[config.mk]
export PLATFORM = asap7
export DESIGN_NAME = jump_control_unit_flat
export DESIGN_NICKNAME = d
export VERILOG_FILES = /design/src/rtl/jump_control_unit_pkg.sv /design/src/rtl/jump_control_unit_if.sv /design/src/rtl/jump_control_unit_flush_counter.sv /design/src/rtl/jump_control_unit.sv /design/src/flat_wrapper.sv
export SDC_FILE = /design/constraint.sdc
export NUM_CORES = 1
export LEC_CHECK = 0
export BUFFER_PORTS_ARGS = -buffer_cell BUFx2_ASAP7_75t_R
export CORE_MARGIN = 1.5
export CORE_UTILIZATION = 50
export CORNER = TC
export CTS_CLUSTER_DIAMETER = 30
export DETAILED_ROUTE_END_ITERATION = 12
export PLACE_DENSITY = 0.78
export SETUP_SLACK_MARGIN = 40.0
export SYNTH_ARGS = -nofsm -noshare
export SYNTH_HDL_FRONTEND = slang
export SYNTH_SLANG_ARGS = --single-unit
[constraint.sdc]
# times in ps, capacitances in fF
create_clock -name clock -period 270 [get_ports clock]
set_clock_uncertainty 10 [all_clocks]
set_input_delay 40.5 -clock clock [delete_from_list [all_inputs] [get_ports clock]]
set_output_delay 40.5 -clock clock [all_outputs]
set_load 1 [all_outputs]
[src/rtl/jump_control_unit_pkg.sv]
// jump_ctrl_pkg: shared state encoding, branch-mode constants and flush-counter width
package jump_ctrl_pkg;
  typedef enum logic [1:0] {IDLE = 2'd0, REDIRECT = 2'd1, FLUSH = 2'd2} state_t;
  localparam logic BR_EQ = 1'b0;
  localparam logic BR_NE = 1'b1;
  localparam int FLUSH_CNT_W = 4;
endpackage

[src/rtl/jump_control_unit_if.sv]
// jump_control_unit_if: request and redirect signals between decode/execute and the PC/IF-ID stage
interface jump_control_unit_if #(
  parameter int ADDR_W = 8,
  parameter int CNT_W = 8
);
  logic jump;
  logic branch;
  logic branch_ne;
  logic zero;
  logic [ADDR_W-1:0] target;
  logic stall_in;
  logic pc_load;
  logic [ADDR_W-1:0] pc_target;
  logic flush;
  logic busy;
  logic [CNT_W-1:0] taken_count;
  modport master (
    output jump, branch, branch_ne, zero, target, stall_in,
    input pc_load, pc_target, flush, busy, taken_count
  );
  modport slave (
    input jump, branch, branch_ne, zero, target, stall_in,
    output pc_load, pc_target, flush, busy, taken_count
  );
endinterface

[src/rtl/jump_control_unit_flush_counter.sv]
// jump_flush_counter: loadable down-counter that stops at zero and flags it
module jump_flush_counter #(
  parameter int W = 4
) (
  input  logic clock,
  input  logic reset,
  input  logic load,
  input  logic en,
  input  logic [W-1:0] din,
  output logic zero
);
  logic [W-1:0] cnt_q, cnt_d;
  // load wins over decrement; decrement stops at zero
  always_comb cnt_d = load ? din : (en && cnt_q != '0) ? cnt_q - W'(1) : cnt_q;
  // counter register
  always_ff @(posedge clock) cnt_q <= reset ? '0 : cnt_d;
  assign zero = cnt_q == '0;
endmodule

[src/rtl/jump_control_unit.sv]
// jump_control_unit: resolves jumps/branches into a one-cycle PC redirect followed by a timed flush
module jump_control_unit
  import jump_ctrl_pkg::*;
#(
  parameter int ADDR_W = 8,
  parameter int FLUSH_CYCLES = 2,
  parameter int CNT_W = 8,
  parameter logic [ADDR_W-1:0] RESET_PC = '0
) (
  input logic clock,
  input logic reset,
  jump_control_unit_if.slave bus
);
  if (FLUSH_CYCLES < 1 || FLUSH_CYCLES > 15) begin : g_bad_flush
    $error("FLUSH_CYCLES must be within 1..15");
  end
  localparam logic [FLUSH_CNT_W-1:0] FLUSH_LOAD = FLUSH_CNT_W'(FLUSH_CYCLES > 1 ? FLUSH_CYCLES - 2 : 0);
  state_t state_q, state_d;
  logic [ADDR_W-1:0] pc_target_q, pc_target_d;
  logic [CNT_W-1:0] taken_count_q, taken_count_d;
  logic pc_load_q, pc_load_d, flush_q, flush_d, busy_q, busy_d;
  logic take, cnt_load, cnt_en, cnt_zero;
  assign take = bus.jump | (bus.branch & (bus.zero ^ bus.branch_ne));
  jump_flush_counter #(.W(FLUSH_CNT_W)) u_flush_cnt (
    .clock(clock),
    .reset(reset),
    .load(cnt_load),
    .en(cnt_en),
    .din(FLUSH_LOAD),
    .zero(cnt_zero)
  );
  // next state; a stall freezes everything, and outputs follow the next state so they stay registered
  always_comb begin
    state_d = state_q;
    pc_target_d = pc_target_q;
    taken_count_d = taken_count_q;
    cnt_load = 1'b0;
    cnt_en = 1'b0;
    if (!bus.stall_in) begin
      case (state_q)
        IDLE: if (take) begin
          state_d = REDIRECT;
          pc_target_d = bus.target;
          taken_count_d = &taken_count_q ? taken_count_q : taken_count_q + CNT_W'(1);
        end
        REDIRECT: begin
          state_d = FLUSH_CYCLES == 1 ? IDLE : FLUSH;
          cnt_load = FLUSH_CYCLES > 1;
        end
        FLUSH: begin
          cnt_en = 1'b1;
          state_d = cnt_zero ? IDLE : FLUSH;
        end
        default: state_d = IDLE;
      endcase
    end
    pc_load_d = state_d == REDIRECT;
    flush_d = state_d != IDLE;
    busy_d = state_d != IDLE;
  end
  // state and output registers
  always_ff @(posedge clock) begin
    if (reset) begin
      state_q <= IDLE;
      pc_target_q <= RESET_PC;
      taken_count_q <= '0;
      pc_load_q <= 1'b0;
      flush_q <= 1'b0;
      busy_q <= 1'b0;
    end else begin
      state_q <= state_d;
      pc_target_q <= pc_target_d;
      taken_count_q <= taken_count_d;
      pc_load_q <= pc_load_d;
      flush_q <= flush_d;
      busy_q <= busy_d;
    end
  end
  assign bus.pc_load = pc_load_q;
  assign bus.pc_target = pc_target_q;
  assign bus.flush = flush_q;
  assign bus.busy = busy_q;
  assign bus.taken_count = taken_count_q;
endmodule

[src/flat_wrapper.sv]
// flat-port wrapper written by rule: the top's interface ports become plain ports
module jump_control_unit_flat import jump_ctrl_pkg::*;
#(
  parameter int ADDR_W = 8,
  parameter int FLUSH_CYCLES = 2,
  parameter int CNT_W = 8,
  parameter logic [ADDR_W-1:0] RESET_PC = '0
)
  (clock, reset, bus_jump, bus_branch, bus_branch_ne, bus_zero, bus_target, bus_stall_in, bus_pc_load, bus_pc_target, bus_flush, bus_busy, bus_taken_count);
  jump_control_unit_if #(.ADDR_W(ADDR_W), .CNT_W(CNT_W)) bus_i ();
  input logic clock;
  input logic reset;
  input wire logic [$bits(bus_i.jump)-1:0] bus_jump;
  input wire logic [$bits(bus_i.branch)-1:0] bus_branch;
  input wire logic [$bits(bus_i.branch_ne)-1:0] bus_branch_ne;
  input wire logic [$bits(bus_i.zero)-1:0] bus_zero;
  input wire logic [$bits(bus_i.target)-1:0] bus_target;
  input wire logic [$bits(bus_i.stall_in)-1:0] bus_stall_in;
  output wire logic [$bits(bus_i.pc_load)-1:0] bus_pc_load;
  output wire logic [$bits(bus_i.pc_target)-1:0] bus_pc_target;
  output wire logic [$bits(bus_i.flush)-1:0] bus_flush;
  output wire logic [$bits(bus_i.busy)-1:0] bus_busy;
  output wire logic [$bits(bus_i.taken_count)-1:0] bus_taken_count;
  assign bus_i.jump = bus_jump;
  assign bus_i.branch = bus_branch;
  assign bus_i.branch_ne = bus_branch_ne;
  assign bus_i.zero = bus_zero;
  assign bus_i.target = bus_target;
  assign bus_i.stall_in = bus_stall_in;
  assign bus_pc_load = bus_i.pc_load;
  assign bus_pc_target = bus_i.pc_target;
  assign bus_flush = bus_i.flush;
  assign bus_busy = bus_i.busy;
  assign bus_taken_count = bus_i.taken_count;
  jump_control_unit #(.ADDR_W(ADDR_W), .FLUSH_CYCLES(FLUSH_CYCLES), .CNT_W(CNT_W), .RESET_PC(RESET_PC)) u_core (.clock(clock), .reset(reset), .bus(bus_i));
endmodule
# Word level (Yosys, flattened, before mapping)
# Cells that the tools add are included.
[word_totals]
memories = 0
reg_bits = 24
rom_bits = 0
ramBits = 0
latch_bits = 0
out_inout_bits = 19
inputBits = 15
[classes]
shifts = 0
div = 0
reduce_logical = 9
n_eq_ne = 3
addsub = 2
multipliers = 0
order_cmp = 0
bitwise = 5
mux = 8
[ops]
columns = ["operator", "n"]
rows = [
  ["8-bit by 1-bit adder with 8-bit output, second input constant", 1],
  ["8-bit AND reduction", 1],
  ["2-bit 2-to-1 mux", 3],
  ["2-bit case mux with 3 select lines", 1],
  ["2-bit by 1-bit == test with 1-bit output, second input constant", 2],
  ["4-bit zero test", 1],
  ["1-bit 2-to-1 mux", 4],
  ["4-bit AND reduction", 1],
  ["4-bit nonzero test", 1],
  ["4-bit by 1-bit subtractor with 4-bit output, second input constant", 1],
  ["3-bit AND reduction", 1],
  ["2-bit == test, second input constant", 1],
  ["2-bit zero test", 1],
  ["1-bit inverter", 2],
  ["2-bit nonzero test", 1],
  ["2-bit OR reduction", 1],
  ["1-bit bitwise AND", 1],
  ["1-bit logical AND", 1],
  ["1-bit bitwise OR", 1],
  ["1-bit XOR", 1],
]

# Longest topological paths before layout
# Gate-level depths: netlist (run 1).
[logic_depth]
word_depth = 7
ltp_mapped = 5

# Cells and area by module
# Synthesis (run 1) repeated with hierarchy kept, for this count alone.
[hier_totals]
cells_unflattened = 153
hier_area_um2 = 19.216
[modules_own_cells]
columns = ["module", "n_inst", "area_each_um2", "cells_each", "seq_area_each_um2"]
rows = [
  ["jump_control_unit", 1, 15.892, 127, 5.832],
  ["jump_flush_counter", 1, 3.324, 26, 1.166],
]

# Worst setup path before layout (run 1)
# No wires, ideal clock.
[synth_path]
kind = "flip-flop to flip-flop"
start = "register u_core.u_flush_cnt.cnt_q[0]"
end = "register u_core.u_flush_cnt.cnt_q[1]"
synth_period_minus_slack_ps = 227.0
arrival_ps = 200.3
path_stages_with_launch = 5
setup_ps = 16.8
slack_ps = 43.0
required_ps = 243.2
n_path_buf = 0
path_cell_list = "DFFHQNx1 -> AND4x1 -> OR5x1 -> XOR2x2 -> AND2x2"
[synth_via]
elab_chain_cells = 2
[synth_lines]
columns = ["element", "line_no", "rtl"]
rows = [
  ["from (decl)", "jump_control_unit_flush_counter.sv:12", "logic [W-1:0] cnt_q, cnt_d;"],
  ["from (signal assigned)", "jump_control_unit_flush_counter.sv:16", "always_ff @(posedge clock) cnt_q <= reset ? '0 : cnt_d;"],
  ["branches (longest 2 deep; another with 4-bit by 1-bit subtractor with 4-bit output)", "n/a", ""],
]
# Several ways; the timed one is not identified.
# A chain may end at the register's enable or synchronous reset.

# Final worst setup path (run 1)
# Same ends and word-level chain as after synthesis.

==> summary by stage, run 1 <==
Global routing
The total track usage is 0.05586. The first global-routing pass estimated 584 microns of wire. The via count of the first global-routing pass is 1,302. The sum of overflow across all layers after global routing is 0. Entering global routing, the biggest net connects 13 pins.

Placed design
Detailed placement finished with a half-perimeter wire length of 278.6 microns. At the end of routability-driven placement, the weighted congestion stood at 0.5055. The number of placed instances, taps included, is 209. Buffers placed on the I/O ports in this run total 33.

Power
The ratio of total power to cell area is 9119 nW/um^2. The analysis attributes to cell leakage a power of 20.59 nW. The worst voltage drop across the vdd grid is 6363 uV.

Timing
At the pin with the least slew margin, the transition time is 69.90 ps. Adding up every negative setup slack in the final design gives 0 ps. Setup violations remaining at the end of the flow were counted as 0. The final hold violation count is 0. Derived from the worst setup path, the maximum achievable clock frequency is 4337 MHz. After layout, the minimum clock period comes to 230.6 ps. Of the available clock period, the critical path in the final layout requires 0.8539.

The number of slew-limit violations in the final report was 0. The worst pin sits at a relative slew slack of 0.7816. Setup repair after global routing could not meet its margin everywhere.

Yosys
The number of storage elements in the synthesis netlist is 24. Synthesis instantiated 30 different standard cells from the library. The warning count from the yosys run is 1. DFFHQNx1 takes more of the synthesized area than any other cell. The cell count after synthesis came out at 135. The synthesized netlist net count is 150. Ranked by instance count, the synthesized netlist is headed by DFFHQNx1, INVx1, OA211x2, OR3x1. After synthesis, the cell types taking the most area are DFFHQNx1, OA211x2, INVx1. The flip-flop cell with the highest count after synthesis is DFFHQNx1. The share of synthesized area in the top cell type comes to 0.4010. For this run, the register share of the synthesized area comes to 0.4010.

The leading cell type by number of instances after synthesis is DFFHQNx1. After synthesis, the share of flip-flops with an asynchronous set or reset is 0. The netlist area before placement is 17.45 sq um.

The post-synthesis average cell area is 0.1293 sq um.

Clock network
For this design, the sink count on the clock tree is 24. TritonCTS built the clock tree. In this run the number of H-tree levels came out at 1. The clock-pin transition on the worst setup and hold timing paths is 40 ps. The clock latency on the worst-skew pair is 48 ps. No sink is reached through more buffers than the 2 on the longest clock path. TritonCTS created 3 clock buffers.

The root buffer cell is BUFx2.

Drt
The first TritonRoute pass finished after 2 iterations. Once detail routing completed, the nets flagged for antenna violations numbered 0. The count of unresolved DRC violations after routing is 0.

The wire length after detailed routing is 372 microns. Detailed routing inserted a total of 1,439 vias. The post-detailed-route wirelength per cell is 1.653 microns. Dividing the detail-routed via count by the number of cells gives 6.396. The DRC marker count from the first detailed-route iteration is 26.

Worst setup path
The type of the worst setup path is register to register. In this run the register-to-register setup slack is 39 ps. STA puts the critical path data required time at 302 ps. The launching instance or port of the critical path is u_core.u_flush_cnt.cnt_q[0]$_SDFFE_PP0P_.

The data arrival at the endpoint of the critical path is 263 ps. The worst setup path is launched from a register. STA classifies the critical path endpoint as a register. The critical-path maximum fanout is 3. In this run the critical register-to-register path is launched from u_core.u_flush_cnt.cnt_q[0]$_SDFFE_PP0P_.

Cells and area
The net total in the final layout is 200. The antenna cell count is 0. The area growth from synthesis to layout is 27.74%.

The final cell count without fillers is 225. The layout has 177 filler cells. The ratio of cells with drive above 1 in the final layout is 0.4699.

For this run, the share of the core covered by cells in the final layout is 0.6680.

Worst hold path
The startpoint of the lowest-slack hold path is bus_target[4]. The path category of the worst min-delay check is input port to register.

Floorplanning
The number of primary I/O pins is 34. The chip height is 8.908 microns. The initial utilization of the core area, before any placement, comes to 0.5229. The count of standard-cell rows is 21.

The core region is 33.37 sq um. The x dimension of the die is 8.908 microns. The floorplan die area is 79.35 sq um.

Run
Max-cap violations in this run came to 0.

Status
The flow ran to the end, and the final reports show no timing, DRC or antenna violations.
[stage by stage]
step           cell area, sq um  hold slack (ps)  worst slack, ps  total power [mW]
2_1_floorplan             17.45            41.54            42.99            0.1502
3_3_place_gp              20.91            56.41            32.76            0.1616
3_5_place_dp              20.91            58.15            27.72            0.1626
4_1_cts                   21.59            7.742            40.25            0.2021
5_1_grt                   22.29            4.388            35.81            0.2089
6_report                  22.29            6.664            39.45            0.2033
[worst paths after layout]
kind                                                            endpoint  cells past startpoint
worst min-delay path                u_core.bus.pc_target[4]$_SDFFE_PP0P_                      2
worst max-delay path            u_core.u_flush_cnt.cnt_q[1]$_SDFFE_PP0P_                      4
worst max register to register  u_core.u_flush_cnt.cnt_q[1]$_SDFFE_PP0P_                      4
worst min register to register  u_core.u_flush_cnt.cnt_q[3]$_SDFFE_PP0P_                      2
[what timing repair did]
action                     CTS  global route
setup endpoints to repair    9             4
hold endpoints to repair     0             0
setup buffers                5             8
hold buffers                 0             0
pin swaps                    0             1
resized for setup            2             0
[logic make-up after synthesis]
family	synth area share
DFF	0.4010
AOI/OAI and AO/OA	0.2348
buffers and inverters	0.09691
xor gates and xnor gates	0.01921
and+or+nand+nor	0.2481
[cell type report]
| cell class | count | area, sq um | share of cell area |
|---|---|---|---|
| multi-input cells | 81 | 8.777 | 0.3937 |
| repair buffers | 50 | 3.893 | 0.1746 |
| well taps | 42 | 1.225 | 0.05494 |
| inverters | 25 | 1.166 | 0.05232 |
| clock buffers | 3 | 0.2187 | 0.009810 |
| flip-flops and latches | 24 | 7.013 | 0.3146 |
[power by group]
| part | internal [mW] | switching [mW] |
|---|---|---|
| combinational | 0.0238 | 0.0230 |
| sequential | 0.112 | 0.00279 |
| clock | 0.0117 | 0.0301 |
| total | 0.147 | 0.0558 |
[critical path, stage by stage, from the launching register on]
cell,delay (ps)
DFFHQNx1,67
AND4x1,30
OR5x1,59
XOR2x2,39
AND2x2,19
[layout by cell type, fill, tap and decap left out, types with 4 or more instances in the layout]
| master | netlist | routed |
|---|---|---|
| AND2x2 | 6 | 6 |
| DFFHQNx1 | 24 | 23 |
| AND4x1 | 4 | 4 |
| AO21x1 | 7 | 7 |
| NOR2x1 | 7 | 7 |
| BUFx2 | 2 | 36 |
| OA211x2 | 9 | 9 |
| AND3x1 | 5 | 4 |
| OR5x1 | 4 | 4 |
| INVx1 | 22 | 22 |
| BUFx3 | 1 | 17 |
| OA21x2 | 4 | 4 |
| OR3x1 | 9 | 9 |
[per-layer routing]
metal | global-route usage | wire [microns] | up-vias
M2 | 0.1242 | 139 | 742
M4 | 0.02758 | 56 | 13
M6 | 0 | 0 | 0
M5 | 0.009626 | 8 | 0
M1 | - | - | 569
M3 | 0.1104 | 167 | 115
M7 | 0 | 0 | -
[flip-flops by register name, summed over array words and instances (netlist names)]
signal and count:
u_core.bus.busy 1, u_core.bus.pc_load 1, u_core.bus.pc_target 8, u_core.bus.taken_count 8, u_core.state_q 2, u_core.u_flush_cnt.cnt_q 4
(Power assumes the default switching activity.)
==> run 2, diff against run 1 <==
SYNTH_HIERARCHICAL = 1   (was not set)
SYNTH_MINIMUM_KEEP_SIZE = 0   (was not set)
==> run 2 against run 1 <==
Worst setup slack lost 1.4 ps. Maximum frequency shrank 0.59%. Hold slack gained 1.2 ps. Via count grew 5.8%. Area after synthesis grew 10%. Cell count grew 8.4%. Non-clock buffer count is the same. Clock power grew 1%.
==> summary by stage, run 2 <==
Status
The run finished with clean final reports.

Yosys
Each instance of the synthesized netlist takes up on average 0.1256 sq um. The Yosys step of the flow raised 34 warnings. By count the netlist is led by INVx1, DFFHQNx1, AO21x1.

The proportion of register bits with asynchronous set or reset after synthesis is 0. The number of storage elements in the synthesis netlist is 24. The area share of the leading cell type in the synthesized netlist is 0.3642.

The leading cell type by number of instances after synthesis is INVx1. The netlist area before placement is 19.22 sq um. The unique cell type count in the Yosys netlist is 33.

After technology mapping, the gate count stands at 153. The share of the Yosys chip area taken by registers is 0.3642. The flip-flop cell with the highest count after synthesis is DFFHQNx1. DFFHQNx1 takes more of the synthesized area than any other cell. After synthesis, the cell types taking the most area are DFFHQNx1, OA211x2, INVx1.

Drt
After the first detailed-routing iteration, the DRC count stood at 16. Detailed routing inserted a total of 1,523 vias. The wire length after detailed routing is 383 microns.

The total iterations of the first detailed-routing run is 3. After detailed routing, the average wire length per cell comes to 1.570 microns. Using the TritonRoute via totals, the vias-per-cell ratio works out to 6.242. In this run the remaining antenna-violating nets after routing total 0. The count of unresolved DRC violations after routing is 0.

Clock network
The total CTS buffers is 3. Clock tree synthesis selected as its root buffer the cell BUFx2. The clock net sink count is 24.

The longest clock path from root to sink contains 2 buffers. The hold buffer count at cts is 0. The H-tree depth is 1. The clock-pin transition on the worst setup and hold timing paths is 40 ps. TritonCTS built the clock tree.

For the worst-skew pair, the clock arrives at the later sink with an insertion delay of 49 ps.

Global routing
For this run, global-route usage on M4 was measured as 0.02504. The via count of the first global-routing pass is 1,459. The first global-routing pass estimated 641 microns of wire. The M2 global-route usage is 0.1188. After global routing the overflow that remains totals 0. Across every metal layer, demand over resource in global routing totals 0.05584.

After global routing, the most crowded layer is M2. The M3 demand-to-capacity share in global routing is 0.1100. The pin count of the biggest net entering global routing is 19.

Worst setup path
The capturing element type of the critical path is a register. The worst endpoint required time is 303 ps. Data on the critical path arrives at its endpoint at 265 ps. The critical path is of the register to register type. The critical-path maximum fanout is 4. STA classifies the critical path startpoint as a register.

Floorplanning
The core area is 36.57 sq um. For this configuration, the core starts out at a cell density of 0.5255. The count of standard-cell rows is 22. The floorplan step defined a die boundary enclosing 84.62 sq um. Measured along the x axis, the die boundary spans 9.199 microns.

34 I/O pins were placed. The chip height is 9.199 microns.

Timing
The minimum setup slack in the final design is 38.07 ps. In the final timing run, aggregate negative setup slack is 0 ps. The worst pin sits at a relative slew slack of 0.8111. The number of slew-limit violations in the final report is 0. The final hold violation count is 0. The post-route minimum period is 231.9 ps. The fmax is 4312 MHz. Dividing the final minimum period by the clock period gives 0.8590. The transition time at the pin with the least slew margin is 60.46 ps. Setup violations remaining at the end of the flow were counted as 0. Setup repair after global routing could not meet its margin everywhere.

Power
The cell leakage power is 22.38 nW. The ratio of total power to cell area is 8716 nW/um^2. The worst-case IR drop observed on VDD is 3132 uV.

Cells and area
The leading cell type in the layout, fill and taps excluded is BUFx2. The growth of design area from synthesis to finish is 25.88%. The antenna cell count is 0. In the final layout, the share of cells above drive strength 1 is 0.4750. The net count of the finished layout is 217. After routing the design area is 24.19 sq um. The total of fill cells in the finished design is 203. In the layout the commonest cells are BUFx2, DFFHQNx1, INVx1.

Placed design
The port buffer count is 33. The worst setup slack before clock tree synthesis is 28.80 ps. Summed over all nets, the half-perimeter wirelength after detailed placement is 300.4 microns. The congestion estimate from routability-driven global placement came to 0.4949. The cell area after placement is 22.98 sq um.

Worst hold path
The path class of the tightest hold or removal check is input port to register.

Run
The tool flagged a number of max-cap violations equal to 0.
==> run 2: cell count changes in the layout (fill, tap and decap cells not counted), sizes merged, moves of 3 or more <==
| cell | before | now |
|---|---|---|
| OR3 | 11 | 2 |
| AND3 | 5 | 10 |
| AO21 | 8 | 13 |
| OR4 | 3 | 7 |
| TIELO | 0 | 4 |
| AND2 | 6 | 3 |
| AOI21 | 3 | 6 |
| OAI21 | 1 | 4 |
| OR2 | 1 | 4 |
==> run 2: layout make-up <==
| class | instances | area [sq um] | area share |
|---|---|---|---|
| Clock buffer | 3 | 0.2187 | 0.009042 |
| Inverter | 25 | 1.137 | 0.04702 |
| Multi-Input combinational cell | 94 | 10.31 | 0.4262 |
| Sequential cell | 24 | 6.998 | 0.2893 |
| Tap cell | 44 | 1.283 | 0.05304 |
| Tie cell | 4 | 0.1750 | 0.007233 |
| Timing Repair Buffer | 50 | 4.068 | 0.1682 |
==> run 2: where the power goes <==
group,internal (mW),switching [mW]
clock network,0.0117,0.0307
registers,0.113,0.00339
logic,0.0274,0.0250
==> run 2: final timing paths <==
path / startpoint / endpoint / slack (ps) / depth (start not counted)
setup / recovery: u_core/state_q[1]$_SDFF_PP0_ / u_core/u_flush_cnt/cnt_q[2]$_SDFFE_PP0P_ / 38 / 5
hold / removal: bus_target[4] / u_core/bus.pc_target[4]$_SDFFE_PP0P_ / 8 / 2
setup reg to reg: u_core/state_q[1]$_SDFF_PP0_ / u_core/u_flush_cnt/cnt_q[2]$_SDFFE_PP0P_ / 38 / 5
hold reg to reg: u_core/bus.taken_count[7]$_SDFFE_PP0P_ / u_core/bus.taken_count[7]$_SDFFE_PP0P_ / 48 / 1
==> run 2: layer usage <==
metal / vias to the layer above / wire length, microns
M3: 73 / 182
M1: 626 / -
M4: 18 / 31
M5: 0 / 13
M6: 0 / 0
M7: - / 0
M2: 806 / 155
==> run 2: cells by family (layout without fill, tap and decap cells) <==
family                    after synthesis  after routing  share of synthesized area
DFF                                    24             24                     0.3642
buffers and inverters                  34             78                     0.1055
xor gates and xnor gates                1              1                   0.008346
AOI/OAI and AO/OA                      46             46                     0.2830
other                                   1              4                   0.002276
and+or+nand+nor                        47             47                     0.2367
==> run 2: stage by stage <==
step	total power, mW	hold slack (ps)	utilization	cells
after global routing	0.2167	4.989	0.6615	244
after floorplan	0.1583	42.82	-	156
after global placement	0.1703	46.73	0.6284	232
after CTS	0.2112	7.118	0.6559	242
after detailed placement	0.1709	48.98	0.6284	232
final	0.2108	7.847	0.6615	244
==> run 2: what timing repair did <==
action	4_1_cts	5_1_grt
setup buffers	7	2
setup endpoints to repair	9	16
resized for setup	5	2
pin swaps	3	4
==> run 2: critical path, cell delays in order, from the launching register on <==
cell	delay, ps
DFFHQNx1	70
INVx2	16
AND3x2	34
AND3x1	32
AND3x2	35
OA31x2	28
